## src/rtl/alu_pkg.sv

```systemverilog
// Shared ALU definitions: opcodes (also used by decode), default widths and the
// multiply FSM state encoding.
package alu_pkg;

    localparam int ALU_WIDTH   = 10;
    localparam int ALU_SHAMT_W = 4;

    localparam logic [2:0] ALU_ADD = 3'b000;
    localparam logic [2:0] ALU_SUB = 3'b001;
    localparam logic [2:0] ALU_AND = 3'b010;
    localparam logic [2:0] ALU_OR  = 3'b011;
    localparam logic [2:0] ALU_XOR = 3'b100;
    localparam logic [2:0] ALU_SLL = 3'b101;
    localparam logic [2:0] ALU_SRL = 3'b110;
    localparam logic [2:0] ALU_MUL = 3'b111;

    typedef enum logic {
        ST_IDLE     = 1'b0,
        ST_MUL_BUSY = 1'b1
    } mul_state_t;

endpackage

```

## src/rtl/seq_mult10.sv

```systemverilog
// Iterative shift-add multiplier: one partial product per clock, fixed WIDTH-cycle
// latency. 'product' is valid combinationally in the cycle 'done' is high.
module seq_mult10
    import alu_pkg::*;
#(
    parameter int WIDTH = ALU_WIDTH
) (
    input  logic             clk,
    input  logic             rst,
    input  logic             start,
    input  logic [WIDTH-1:0] a,
    input  logic [WIDTH-1:0] b,
    output logic             busy,
    output logic             done,
    output logic [WIDTH-1:0] product
);

    localparam int              CNT_W = $clog2(WIDTH);
    localparam logic [CNT_W-1:0] LAST = CNT_W'(WIDTH - 1);

    mul_state_t       state_reg, state_next;
    logic [WIDTH-1:0] mcand_reg, mplr_reg, acc_reg;
    logic [CNT_W-1:0] count_reg;
    logic [WIDTH-1:0] partial;
    logic [WIDTH-1:0] acc_sum;

    // Only the low WIDTH bits of the product are kept, so the multiplicand
    // may simply shift out of range.
    generate
        for (genvar gi = 0; gi < WIDTH; gi++) begin : g_partial
            assign partial[gi] = mcand_reg[gi] & mplr_reg[0];
        end
    endgenerate

    assign acc_sum = acc_reg + partial;
    assign product = acc_sum;

    always_ff @(posedge clk or posedge rst) begin
        if (rst) begin
            state_reg <= ST_IDLE;
        end else begin
            state_reg <= state_next;
        end
    end

    always_comb begin
        state_next = state_reg;
        case (state_reg)
            ST_IDLE:     if (start) state_next = ST_MUL_BUSY;
            ST_MUL_BUSY: if (count_reg == LAST) state_next = ST_IDLE;
            default:     state_next = ST_IDLE;
        endcase
    end

    always_comb begin
        busy = (state_reg == ST_MUL_BUSY);
        done = (state_reg == ST_MUL_BUSY) && (count_reg == LAST);
    end

    always_ff @(posedge clk or posedge rst) begin
        if (rst) begin
            mcand_reg <= '0;
            mplr_reg  <= '0;
            acc_reg   <= '0;
            count_reg <= '0;
        end else if (state_reg == ST_IDLE) begin
            if (start) begin
                mcand_reg <= a;
                mplr_reg  <= b;
                acc_reg   <= '0;
                count_reg <= '0;
            end
        end else begin
            acc_reg   <= acc_sum;
            mcand_reg <= mcand_reg << 1;
            mplr_reg  <= mplr_reg >> 1;
            count_reg <= count_reg + CNT_W'(1);
        end
    end

endmodule

```

## src/rtl/ex_stage_alu.sv

```systemverilog
// Execute stage: combinational ALU plus output registers. Define EX_STAGE_MUL_EN to
// get the multi-cycle MUL with upstream stall; otherwise MUL returns 0 in one cycle.
module ex_stage_alu
    import alu_pkg::*;
#(
    parameter int WIDTH   = ALU_WIDTH,
    parameter int SHAMT_W = ALU_SHAMT_W
) (
    input  logic             clk,
    input  logic             reset,
    input  logic [WIDTH-1:0] aluA_in,
    input  logic [WIDTH-1:0] aluB_in,
    input  logic [2:0]       alu_ctrl_in,
    input  logic             gp_reg_wb_in,
    input  logic [2:0]       gp_wb_address_in,
    output logic [WIDTH-1:0] result_out,
    output logic             zero_out,
    output logic             gp_reg_wb_out,
    output logic [2:0]       gp_wb_address_out,
    output logic             stall_out
);

    logic [WIDTH-1:0]   alu_res;
    logic [SHAMT_W-1:0] shamt;

    assign shamt = aluB_in[SHAMT_W-1:0];

    // Shifting a WIDTH-bit value by >= WIDTH already yields zero, which covers
    // the out-of-range shift amounts without an explicit compare.
    always_comb begin
        alu_res = '0;
        case (alu_ctrl_in)
            ALU_ADD: alu_res = aluA_in + aluB_in;
            ALU_SUB: alu_res = aluA_in - aluB_in;
            ALU_AND: alu_res = aluA_in & aluB_in;
            ALU_OR:  alu_res = aluA_in | aluB_in;
            ALU_XOR: alu_res = aluA_in ^ aluB_in;
            ALU_SLL: alu_res = aluA_in << shamt;
            ALU_SRL: alu_res = aluA_in >> shamt;
            default: alu_res = '0;
        endcase
    end

`ifdef EX_STAGE_MUL_EN
    logic             mul_start, mul_busy, mul_done;
    logic [WIDTH-1:0] mul_product;
    logic             pend_wb_reg;
    logic [2:0]       pend_addr_reg;

    assign mul_start = ~mul_busy && (alu_ctrl_in == ALU_MUL);
    assign stall_out = mul_busy;

    seq_mult10 #(.WIDTH(WIDTH)) u_mult (
        .clk     (clk),
        .rst     (reset),
        .start   (mul_start),
        .a       (aluA_in),
        .b       (aluB_in),
        .busy    (mul_busy),
        .done    (mul_done),
        .product (mul_product)
    );

    always_ff @(posedge clk or posedge reset) begin
        if (reset) begin
            result_out        <= '0;
            zero_out          <= 1'b0;
            gp_reg_wb_out     <= 1'b0;
            gp_wb_address_out <= '0;
            pend_wb_reg       <= 1'b0;
            pend_addr_reg     <= '0;
        end else if (mul_done) begin
            result_out        <= mul_product;
            zero_out          <= (mul_product == '0);
            gp_reg_wb_out     <= pend_wb_reg;
            gp_wb_address_out <= pend_addr_reg;
        end else if (mul_busy) begin
            gp_reg_wb_out <= 1'b0;
        end else if (mul_start) begin
            // Bubble downstream; result/zero keep the previous instruction's values.
            pend_wb_reg   <= gp_reg_wb_in;
            pend_addr_reg <= gp_wb_address_in;
            gp_reg_wb_out <= 1'b0;
        end else begin
            result_out        <= alu_res;
            zero_out          <= (alu_res == '0);
            gp_reg_wb_out     <= gp_reg_wb_in;
            gp_wb_address_out <= gp_wb_address_in;
        end
    end
`else
    assign stall_out = 1'b0;

    always_ff @(posedge clk or posedge reset) begin
        if (reset) begin
            result_out        <= '0;
            zero_out          <= 1'b0;
            gp_reg_wb_out     <= 1'b0;
            gp_wb_address_out <= '0;
        end else begin
            result_out        <= alu_res;
            zero_out          <= (alu_res == '0);
            gp_reg_wb_out     <= gp_reg_wb_in;
            gp_wb_address_out <= gp_wb_address_in;
        end
    end
`endif

endmodule

```

## config.mk

```make
export PLATFORM = asap7
export DESIGN_NAME = ex_stage_alu
export DESIGN_NICKNAME = d
export VERILOG_FILES = /design/src/rtl/alu_pkg.sv /design/src/rtl/seq_mult10.sv /design/src/rtl/ex_stage_alu.sv
export SDC_FILE = /design/constraint.sdc
export NUM_CORES = 1
export LEC_CHECK = 0
export BUFFER_PORTS_ARGS = -buffer_cell BUFx2_ASAP7_75t_R
export CAP_MARGIN = 20
export CELL_PAD_IN_SITES_DETAIL_PLACEMENT = 2
export CELL_PAD_IN_SITES_GLOBAL_PLACEMENT = 2
export CORE_AREA = 1.5 1.5 12.5 12.7
export CORNER = BC
export CTS_BUF_LIST = BUFx4_ASAP7_75t_R BUFx8_ASAP7_75t_R BUFx16f_ASAP7_75t_R
export DETAILED_ROUTE_END_ITERATION = 8
export DIE_AREA = 0 0 14 14.2
export PLACE_DENSITY = 0.8
export SETUP_SLACK_MARGIN = 15.0
export SKIP_LAST_GASP = 1
export SLEW_MARGIN = 25
export SYNTH_ARGS = -nofsm -noshare
export SYNTH_HDL_FRONTEND = slang
export SYNTH_SLANG_ARGS = --single-unit
```

## constraint.sdc

```tcl
# times in ps, capacitances in fF
create_clock -name clk -period 290 [get_ports clk]
set_input_delay 43.5 -clock clk [delete_from_list [all_inputs] [get_ports clk]]
set_output_delay 43.5 -clock clk [all_outputs]
set_load 0.5 [all_outputs]
```

After elaboration in Yosys (flattened, before gate mapping)
Cells that the tools add are included.
Cells by class
  add/sub/neg operators: 2
  multipliers: 0
  div/mod/pow operators: 0
  magnitude comparators: 0
  equal/unequal tests: 6
  shifts and indexed selects: 2
  multiplexer cells: 1
  bitwise operators: 3
  reduce and logical (&&, ||, !) cells: 2
Operator list (count)
  one-hot mux 10 bit (7 select lines): 1
  adder 10 bit: 1
  AND 10 bit: 1
  logical NOT 10 bit: 1
  OR 10 bit: 1
  << shifter 10 x 4 -> 10 bit: 1
  right shift 10 x 4 -> 10 bit: 1
  subtractor 10 bit: 1
  XOR 10 bit: 1
  == test 3 bit, second input constant: 3
  == test 3 x 2 -> 1 bit, second input constant: 2
  == test 3 x 1 -> 1 bit, second input constant: 1
  logical NOT 3 bit: 1
Word-level totals
  bits in registers: 15
  latch bits: 0
  RAM bits: 0
  bits in read-only memories: 0
  bits of input ports: 29
  output and inout port bits: 16
  word-level logic and storage cells: 20
  memories kept: 0

Longest topological paths before layout
Gate-level depths: netlist of run 1.
  depth after elaboration: 3
  depth in mapped cells: 14
  mapped depth without buffers: 12

Worst setup path before layout of run 1
OpenSTA, ideal clock, no wires.
  path kind: input to register
  start point: input alu_ctrl_in[1]
  end point: register zero_out
  library setup time: 14.8 ps
  arrival time: 306.7 ps
  required time: 275.2 ps
  setup slack: -31.5 ps
  cell stages on the path: 14
  buffers on the path: 2
  cells stage by stage: BUFx6f OR2x2 OA211x2 NOR2x1 FAx1 OR2x2 OA31x2 MAJx2 XOR2x2 AO221x1 BUFx2 NOR3x1 AND5x1 OA211x2
On the way
  cells in the longest elaborated chain, start to end: 3
  elaborated cells on any way between the ends: 9
  classes of those cells: eq/ne: 6; mux: 1; reduce/logical: 2
Ends and longest elaborated chain
  start: declaration: RTL line ex_stage_alu.sv:13  | input logic [2:0] alu_ctrl_in,
  == test 3 bit (tied with other cells): RTL line ex_stage_alu.sv:32  | case (alu_ctrl_in)
  one-hot mux 10 bit (7 select lines) *: RTL line ex_stage_alu.sv:32
  via alu_res[4]: RTL line ex_stage_alu.sv:23  | logic [WIDTH-1:0] alu_res;
  logical NOT 10 bit *: RTL line ex_stage_alu.sv:102  | zero_out <= (alu_res == '0);
  end signal: assignment: RTL line ex_stage_alu.sv:102
  end: declaration: RTL line ex_stage_alu.sv:17  | output logic zero_out,
The timed path passes the listed nets; every way through them passes the cells marked *.

Worst setup path in the final report of run 1
  start point: input alu_ctrl_in[1]
  end point: register zero_out
On the way
  cells in the longest elaborated chain, start to end: 3
  elaborated cells on any way between the ends: 9
  classes of those cells: eq/ne: 6; mux: 1; reduce/logical: 2
Ends and longest elaborated chain (RTL line)
  == test 3 bit (tied with other cells): ex_stage_alu.sv:32
  one-hot mux 10 bit (7 select lines) *: ex_stage_alu.sv:32
  logical NOT 10 bit *: ex_stage_alu.sv:102
Every way passes the cells marked *; elsewhere a longest branch is shown, timed or not.

==> impl_metrics.toml, run 1 <==
[critical_path]
worstSetupStartpointType = "input pin"
arrival_ps = 298
critPathCaptureType = "register"
cp_max_fo = 3
worstPathRequired_ps = 313
path_class = "input pin to register"

[global_routing]
gr-usage-m4_pct = 1.09
grt_pass1_wl_mm = 1.81
grt_usage_pct = 7.08
grt-ovfl-total = 0
busiest_layer = "M3"
grt_max_degree = 30
grt_pass1_vias = 3590
m3_usage_pct = 16.8
gr-usage-m2_pct = 14.5

[die]
start_util_pct = 32.2
rows = 41
core_area_um2 = 121
ioPinCount = 45
die_y_um = 14.2
die_w_um = 14
dieArea_um2 = 199

[synthesis]
synth_top_area_share_pct = 14.5
syn_inst = 344
seq_area_frac_synth_pct = 14.5
yosysWarnings = 1
netlist_top_cells_area = "DFFASRHQNx1 15%, OA211x2 9.0%, NAND2x1 6.3%"
synthArstFlopShare_pct = 100
post-synth-top-area-cell = "DFFASRHQNx1"
ys_types = 41
syn_area_per_cell_um2 = 0.114
synthFlopType = "DFFASRHQNx1"
syn_area_um2 = 39.1
synth_seq_cells = 15

[layout]
finalNetCount = 463
layout-area-overhead-vs-synth_pct = 25.1
final_cell_count_no_fill = 514
antenna_cells = 0
drive_gt1_share_pct = 53.0

[power]
clockPowerShare_pct = 14.0
sw_frac_of_total_pct = 37.3
fin_total_pwr_mw = 0.399
intPower_mw = 0.250
power.density_nw_per_um2 = 8150
ir_worst_vdd_mv = 3.52
p_leak_nw = 30.7
pwr-share-seq_pct = 18.9
p_sw_mw = 0.149
comb_power_share_pct = 67.1

[placed_design]
dpl.hpwl_mm = 1.01
pre_cts_ws_ps = -29.8
portBuffers = 43
gp_congestion = 0.554
placed_cells = 507

[cts]
clkSinkCount = 15
cts_buffers = 3
holdBufCountCts = 0
clk_pin_slew_ps = 13
root_buffer = "BUFx4"
cts_tree = "done"
clk_path_buf_depth = 2
htree_levels = 1

[timing]
slew_viol_final = 0
rsz0062_at_grt = "yes"
fin_crit_sh_pct = 94.7
tightest_slew_ps = 85.7
fin_crit_ps = 275
setup_slack_ps = 15.2
max_freq_mhz = 3640
setup_viol = 0
hold_slack_ps = 4.89
slew_headroom_pct = 73.2
hold_violations = 0

[routing]
detail-route-antenna-nets = 0
drt-initial-drc-count = 63
wl_m2_um = 429
vias = 3570
wl_per_cell_um = 2.28
wl_m3_um = 639
via_per_inst = 6.95
wl_m4_um = 77
drc = 0
routed_wirelength_mm = 1.17
drt_pre_antenna_iters = 3

[run_status]
status = "complete, no violations"

[min_path]
worstHoldPathCells = 1
hp-start = "gp_wb_address_in[2]"
hold_end = "gp_wb_address_out[2]$_DFF_PP0_"
hp-class = "input pin to register"

[job]
cap_violations = 0
placed cells by master (no fill, tap or decap), drive strengths merged, types with 15 or more instances in the layout:
| cell type | Yosys | final |
|---|---|---|
| NAND2 | 28 | 28 |
| OA211 | 30 | 30 |
| DFFASRHQN | 15 | 15 |
| BUF | 27 | 101 |
| XNOR2 | 16 | 16 |
| AO21 | 27 | 27 |
| OA21 | 18 | 18 |
| TIEHI | 1 | 15 |
| NOR2 | 15 | 15 |
| INV | 44 | 44 |
cells by family (layout without fill, tap and decap cells):
kind of cell	count (synthesis)	count (layout)	synth area share, %
compound gates	116	116	35.0
simple gates	103	103	24.5
buf+inv	71	145	11.1
xor+xnor	27	27	11.1
flops	15	15	14.5
fa+ha+maj	10	10	3.54
other cells	2	16	0.224
per-stage QoR:
step / util (%) / cell area (um^2) / TNS (ps)
6_report: 40.3 / 48.9 / 0
5_1_grt: 40.3 / 48.9 / 0
4_1_cts: 39.9 / 48.4 / 0
3_5_place_dp: 39.2 / 47.5 / -60.9
3_3_place_gp: 39.2 / 47.5 / -46.9
2_1_floorplan: - / 40.1 / -27.5
Yosys cell counts (5+ instances only):
| master | count |
|---|---|
| AND2x2 | 13 |
| AND3x1 | 6 |
| AO21x1 | 27 |
| AO221x1 | 6 |
| AOI22x1 | 5 |
| BUFx2 | 21 |
| BUFx6f | 6 |
| DFFASRHQNx1 | 15 |
| INVx1 | 44 |
| MAJx2 | 9 |
| NAND2x1 | 28 |
| NOR2x1 | 14 |
| OA211x2 | 30 |
| OA21x2 | 18 |
| OA33x2 | 5 |
| OR2x2 | 14 |
| OR3x1 | 14 |
| XNOR2x2 | 15 |
| XOR2x2 | 11 |
power groups by stage:
stage               logic, mW  clock network (mW)  registers (mW)
floorplan               0.195                   0          0.0765
global placement        0.256                   0          0.0767
detailed placement      0.260                   0          0.0770
CTS                     0.264              0.0569          0.0756
global route            0.278              0.0595          0.0760
finish                  0.267              0.0557          0.0755
sequential cells by signal, summed over array words and instances, names as in the netlist:
signal	cells
gp_reg_wb_out	1
zero_out	1
result_out	10
gp_wb_address_out	3
metal layers:
layer	up-vias	part of all wire [%]
M2	2012	37
M4	23	6.6
M5	0	2.2
M1	1375	-
M7	-	0
M3	160	54
M6	0	0
final cells by class:
type,instances,area (um^2)
Multi-Input combinational cell,256,29.1
Inverter,44,1.98
Sequential cell,15,5.69
Tap cell,82,2.39
Fill cell,837,72.5
Timing Repair Buffer,97,8.57
Clock buffer,4,0.408
Tie cell,16,0.700
worst max path at each step:
stage	startpoint	end	slack (ps)	depth (start not counted)
6_report	alu_ctrl_in[1]	zero_out$_DFF_PP0_	15	13
5_1_grt	alu_ctrl_in[1]	zero_out$_DFF_PP0_	12	13
4_1_cts	alu_ctrl_in[2]	zero_out$_DFF_PP0_	15	14
3_5_place_dp	alu_ctrl_in[2]	zero_out$_DFF_PP0_	-30	13
3_3_place_gp	alu_ctrl_in[2]	zero_out$_DFF_PP0_	-24	13
2_1_floorplan	alu_ctrl_in[1]	zero_out$_DFF_PP0_	-22	14
critical path: stages:
cell and delay [ps]:
BUFx12f 10, OR2x6 18, OA211x2 24, NOR2x1 12
FAx1 21, OR2x2 21, OA31x2 21, AO21x2 22
AOI22x1 16, AND2x2 18, OA211x2 20, AND5x1 29
OA211x2 20
timing repair:
action,CTS,global route
gates resized for setup,14,7
endpoints found under the hold margin,0,0
pin swaps,17,17
endpoints found under the setup margin,1,1
setup buffers,2,1
No activity file was read; power rests on OpenSTA's default activity.
==> inputs of run 2 (changes only) <==
RECOVER_POWER = 100   (was unset)
==> impl_metrics.toml, run 2 (synthesis gave the netlist of run 1 again) <==
[run_status]
status = "complete, no violations"

[die]
core_area_um2 = 121
die_w_um = 14
start_util_pct = 32.2
die_y_um = 14.2
rows = 41
dieArea_um2 = 199
ioPinCount = 45

[routing]
drc = 0
detail-route-antenna-nets = 0
drt_pre_antenna_iters = 4
drt-initial-drc-count = 76
vias = 3582
via_per_inst = 6.97
routed_wirelength_mm = 1.18
wl_per_cell_um = 2.29

[min_path]
hp-class = "input pin to register"

[layout]
antenna_cells = 0
n_fill_cell = 839
final_cell_mix = "46 x BUFx3, 44 x BUFx2, 40 x INVx1, 30 x OA211x2, 28 x NAND2x1"
drive_gt1_share_pct = 52.8
largest_reg_flops = 10
finalNetCount = 463
regMostFlops = "result_out"
final_common_cell = "BUFx3"
layout-area-overhead-vs-synth_pct = 24.8
reg_top3 = "result_out: 10 flops, gp_wb_address_out: 3 flops"

[global_routing]
grt_max_degree = 30
grt-ovfl-total = 0
grt_pass1_vias = 3590
grt_pass1_wl_mm = 1.81
grt_usage_pct = 7.08

[critical_path]
path_cells = "BUFx2, BUFx6f, AND2x2, INVx1, FAx1, OR2x2, OA31x2, AO21x1, AOI22x1, AND2x2, OA211x2, AND5x1, OA211x2"
worstSetupStartpointType = "input pin"
cp_max_fo = 8
worstPathRequired_ps = 314
arrival_ps = 303
critPathSlowestCell = "AND5x1"
critPathCaptureType = "register"
slowest_delay_ps = 29
path_class = "input pin to register"

[timing]
rsz0062_at_grt = "yes"
tightest_slew_ps = 85.7
setup_viol = 0
slew_viol_final = 0
max_freq_mhz = 3580
setup_slack_ps = 10.4
slew_headroom_pct = 73.2
fin_crit_sh_pct = 96.4
tns_ps = 0
hold_violations = 0
fin_crit_ps = 280

[cts]
cts_tree = "done"
holdBufCountCts = 0
htree_levels = 1
clk_path_buf_depth = 2
clk_pin_slew_ps = 13
root_buffer = "BUFx4"
cts_buffers = 3
clkSinkCount = 15

[job]
cap_violations = 0

[power]
power.density_nw_per_um2 = 8140
ir_worst_vdd_mv = 3.52
p_leak_nw = 30.5

[placed_design]
pre_cts_ws_ps = -29.8
portBuffers = 43
gp_congestion = 0.554
dpl.hpwl_mm = 1.01
[run 2: cell count changes in the layout (fill, tap and decap cells not counted)]
cell    change
AO21x2      -1
BUFx3       -6
BUFx2       +6
AO21x1      +1
[run 2: per-stage QoR]
stage | total power, mW | area [um^2] | instances | util, % | hold WS (ps)
3_3_place_gp | 0.333 | 47.5 | 507 | 39.2 | 44.7
5_1_grt | 0.412 | 48.8 | 514 | 40.2 | 3.53
2_1_floorplan | 0.272 | 40.1 | 358 | - | 33.5
4_1_cts | 0.397 | 48.4 | 513 | 39.9 | 4.44
3_5_place_dp | 0.337 | 47.5 | 507 | 39.2 | 44.7
6_report | 0.397 | 48.8 | 514 | 40.2 | 4.89
[run 2: worst max-delay path, delay by kind of cell]
kind | cells | cell delay [ps]
AOI/OAI and AO/OA | 5 | 101
and+or+nand+nor | 4 | 84
buffers and inverters | 3 | 48
adders and majority gates | 1 | 22
[run 2: cell type report]
type	instances	area [um^2]	area share [%]
multi-input cells	256	29.1	59.7
repair buffers	97	8.49	17.4
flip-flops and latches	15	5.69	11.7
well taps	82	2.39	4.90
inverters	44	1.98	4.06
tie cells	16	0.700	1.43
clock buffers	4	0.408	0.837
[run 2: power by group]
part | internal (mW) | switching [mW]
clock | 0.0328 | 0.0229
combinational | 0.143 | 0.123
sequential | 0.0727 | 0.00279
total | 0.248 | 0.149
[run 2: timing repair]
action                                  CTS  global route
endpoints found under the setup margin    1             1
pin swaps                                17            17
resized for setup                        14             7
setup buffers                             2             1
[run 2: metal layers]
layer  routed length [um]  GRT usage, %  vias to the layer above  part of all wire [%]
M7                      0             0                        -                     0
M6                      0             0                        0                     0
M5                     26          1.37                        0                   2.2
M4                     74          1.09                       22                   6.3
M3                    641          16.8                      156                    55
M2                    433          14.5                     2029                    37
M1                      -             -                     1375                     -
[run 2: worst paths after layout]
kind | start | endpoint | slack, ps | cells after the start
max in group asynchronous | reset | result_out[7]$_DFF_PP0_ | 250 | 2
max | aluB_in[0] | zero_out$_DFF_PP0_ | 10 | 13
min | gp_wb_address_in[2] | gp_wb_address_out[2]$_DFF_PP0_ | 5 | 1
min in group asynchronous | reset | gp_reg_wb_out$_DFF_PP0_ | 24 | 2
==> inputs of run 3 (changes only) <==
--- a/config.mk
+++ b/config.mk
@@ -11,3 +11,3 @@
 export CELL_PAD_IN_SITES_GLOBAL_PLACEMENT = 2
-export CORE_AREA = 1.5 1.5 12.5 12.7
+export CORE_AREA = 1.5 1.5 12.4 12.6
 export CORNER = BC
@@ -15,4 +15,4 @@
 export DETAILED_ROUTE_END_ITERATION = 8
-export DIE_AREA = 0 0 14 14.2
-export PLACE_DENSITY = 0.8
+export DIE_AREA = 0 0 13.9 14.1
+export PLACE_DENSITY = 0.78
 export RECOVER_POWER = 100
==> constraint.sdc (replaced) <==
# times in ps, capacitances in fF
create_clock -name clk -period 284 [get_ports clk]
set_input_delay 56.8 -clock clk [delete_from_list [all_inputs] [get_ports clk]]
set_output_delay 56.8 -clock clk [all_outputs]
set_load 5 [all_outputs]
==> impl_metrics.toml, run 3 (synthesis gave the netlist of run 1 again) <==
[critical_path]
critPathSlowestCell = "OR3x1"
worstPathRequired_ps = 316
path_class = "input pin to register"
worstSetupStartpointType = "input pin"
path_cells = "BUFx12f, AND2x4, AO32x1, BUFx3, BUFx3, OA33x2, AO32x1, OR3x1, AO221x1, AO21x1, OA211x2, OA211x2"
cp_max_fo = 4
crit_family = "compound AO/OA/AOI/OAI gates"
critPathCaptureType = "register"
arrival_ps = 321
slowest_delay_ps = 29
critPathBufInv = 3

[placed_design]
dpl.hpwl_mm = 1.06
gp_congestion = 0.570
pre_cts_ws_ps = -52.1
placed_area_um2 = 48.7
placed_cells = 519
portBuffers = 43

[layout]
drive_gt1_share_pct = 54.8
final_common_cell = "BUFx3"
antenna_cells = 0
regMostFlops = "result_out"
fin_area_um2 = 50.3
final_util_pct = 42.9
reg_top3 = "result_out: 10 flops, gp_wb_address_out: 3 flops"
final_cell_count_no_fill = 527
final_cell_mix = "63 x BUFx3, 42 x BUFx2, 40 x INVx1, 30 x OA211x2, 28 x NAND2x1"
largest_reg_flops = 10
layout-area-overhead-vs-synth_pct = 28.8
finalNetCount = 478

[die]
die_y_um = 14.1
start_util_pct = 33.3
dieArea_um2 = 196
ioPinCount = 45
core_area_um2 = 117
die_w_um = 13.9
rows = 40

[global_routing]
grt_max_degree = 20
grt_pass1_vias = 3660
grt_usage_pct = 7.54
grt-ovfl-total = 0
grt_pass1_wl_mm = 1.92

[timing]
max_freq_mhz = 3450
fin_crit_ps = 290
setup_viol = 1
fin_crit_sh_pct = 102
tightest_slew_ps = 86.9
rsz0062_at_grt = "yes"
tns_ps = -5.54
setup_slack_ps = -5.54
slew_viol_final = 0
hold_slack_ps = 18.7
slew_headroom_pct = 72.9
hold_violations = 0

[power]
ir_worst_vdd_mv = 3.78
p_leak_nw = 32.0
power.density_nw_per_um2 = 8560
fin_total_pwr_mw = 0.431

[routing]
wl_per_cell_um = 2.32
drt-initial-drc-count = 111
routed_wirelength_mm = 1.22
via_per_inst = 6.89
wl_m4_um = 71
drc = 0
wl_m2_um = 453
drt_pre_antenna_iters = 4
detail-route-antenna-nets = 0
wl_m3_um = 674
vias = 3631

[cts]
htree_levels = 1
cts_buffers = 3
clkSinkCount = 15
cts_tree = "done"
root_buffer = "BUFx4"
clk_pin_slew_ps = 13
clk_path_buf_depth = 2
holdBufCountCts = 0

[min_path]
worstHoldPathCells = 1
hp-class = "input pin to register"
hold_end = "gp_wb_address_out[2]$_DFF_PP0_"
hp-start = "gp_wb_address_in[2]"

[run_status]
status = "complete, but fails checks"
violations = "setup timing"

[job]
cap_violations = 0
-- run 3: cell types whose count changed in the layout (fill, tap and decap cells not counted) --
cell / previous run / this run
NOR2x2: 1 / 2
BUFx6f: 5 / 2
BUFx12f: 2 / 4
BUFx3: 46 / 63
AO21x1: 27 / 26
BUFx4f: 0 / 1
BUFx2: 44 / 42
NOR2x1: 14 / 13
AO21x2: 0 / 1
-- run 3: cell type report --
class | count | area [um^2]
clock buffer | 4 | 0.408
fill | 800 | 66.9
inverter | 44 | 1.98
multi-input combinational | 256 | 29.2
sequential | 15 | 5.69
tap | 80 | 2.33
tie | 16 | 0.700
timing repair buffer | 112 | 10.0
-- run 3: what timing repair did --
action,4_1_cts,5_1_grt
endpoints found under the setup margin,3,3
pin swaps,15,6
endpoints found under the hold margin,0,0
resized for setup,19,4
setup buffers,3,1
-- run 3: power by group --
part           internal (mW)  switching [mW]
clock                 0.0335          0.0228
sequential            0.0742         0.00288
combinational          0.153           0.144
-- run 3: worst max-delay path by stage --
stage,slack (ps),from,cells after the start,to
6_report,-6,alu_ctrl_in[0],12,zero_out$_DFF_PP0_
5_1_grt,-8,aluB_in[1],12,zero_out$_DFF_PP0_
4_1_cts,-1,alu_ctrl_in[2],13,zero_out$_DFF_PP0_
3_5_place_dp,-52,alu_ctrl_in[0],13,zero_out$_DFF_PP0_
3_3_place_gp,-44,alu_ctrl_in[2],13,zero_out$_DFF_PP0_
2_1_floorplan,-41,alu_ctrl_in[1],14,zero_out$_DFF_PP0_
-- run 3: per-layer routing --
layer | vias to the layer above | part of all wire [%] | global-route usage, %
M1 | 1405 | - | -
M2 | 2052 | 37 | 15.7
M3 | 154 | 55 | 17.9
M4 | 20 | 5.8 | 1.16
M5 | 0 | 2.0 | 1.17
M6 | 0 | 0 | 0
M7 | - | 0 | 0
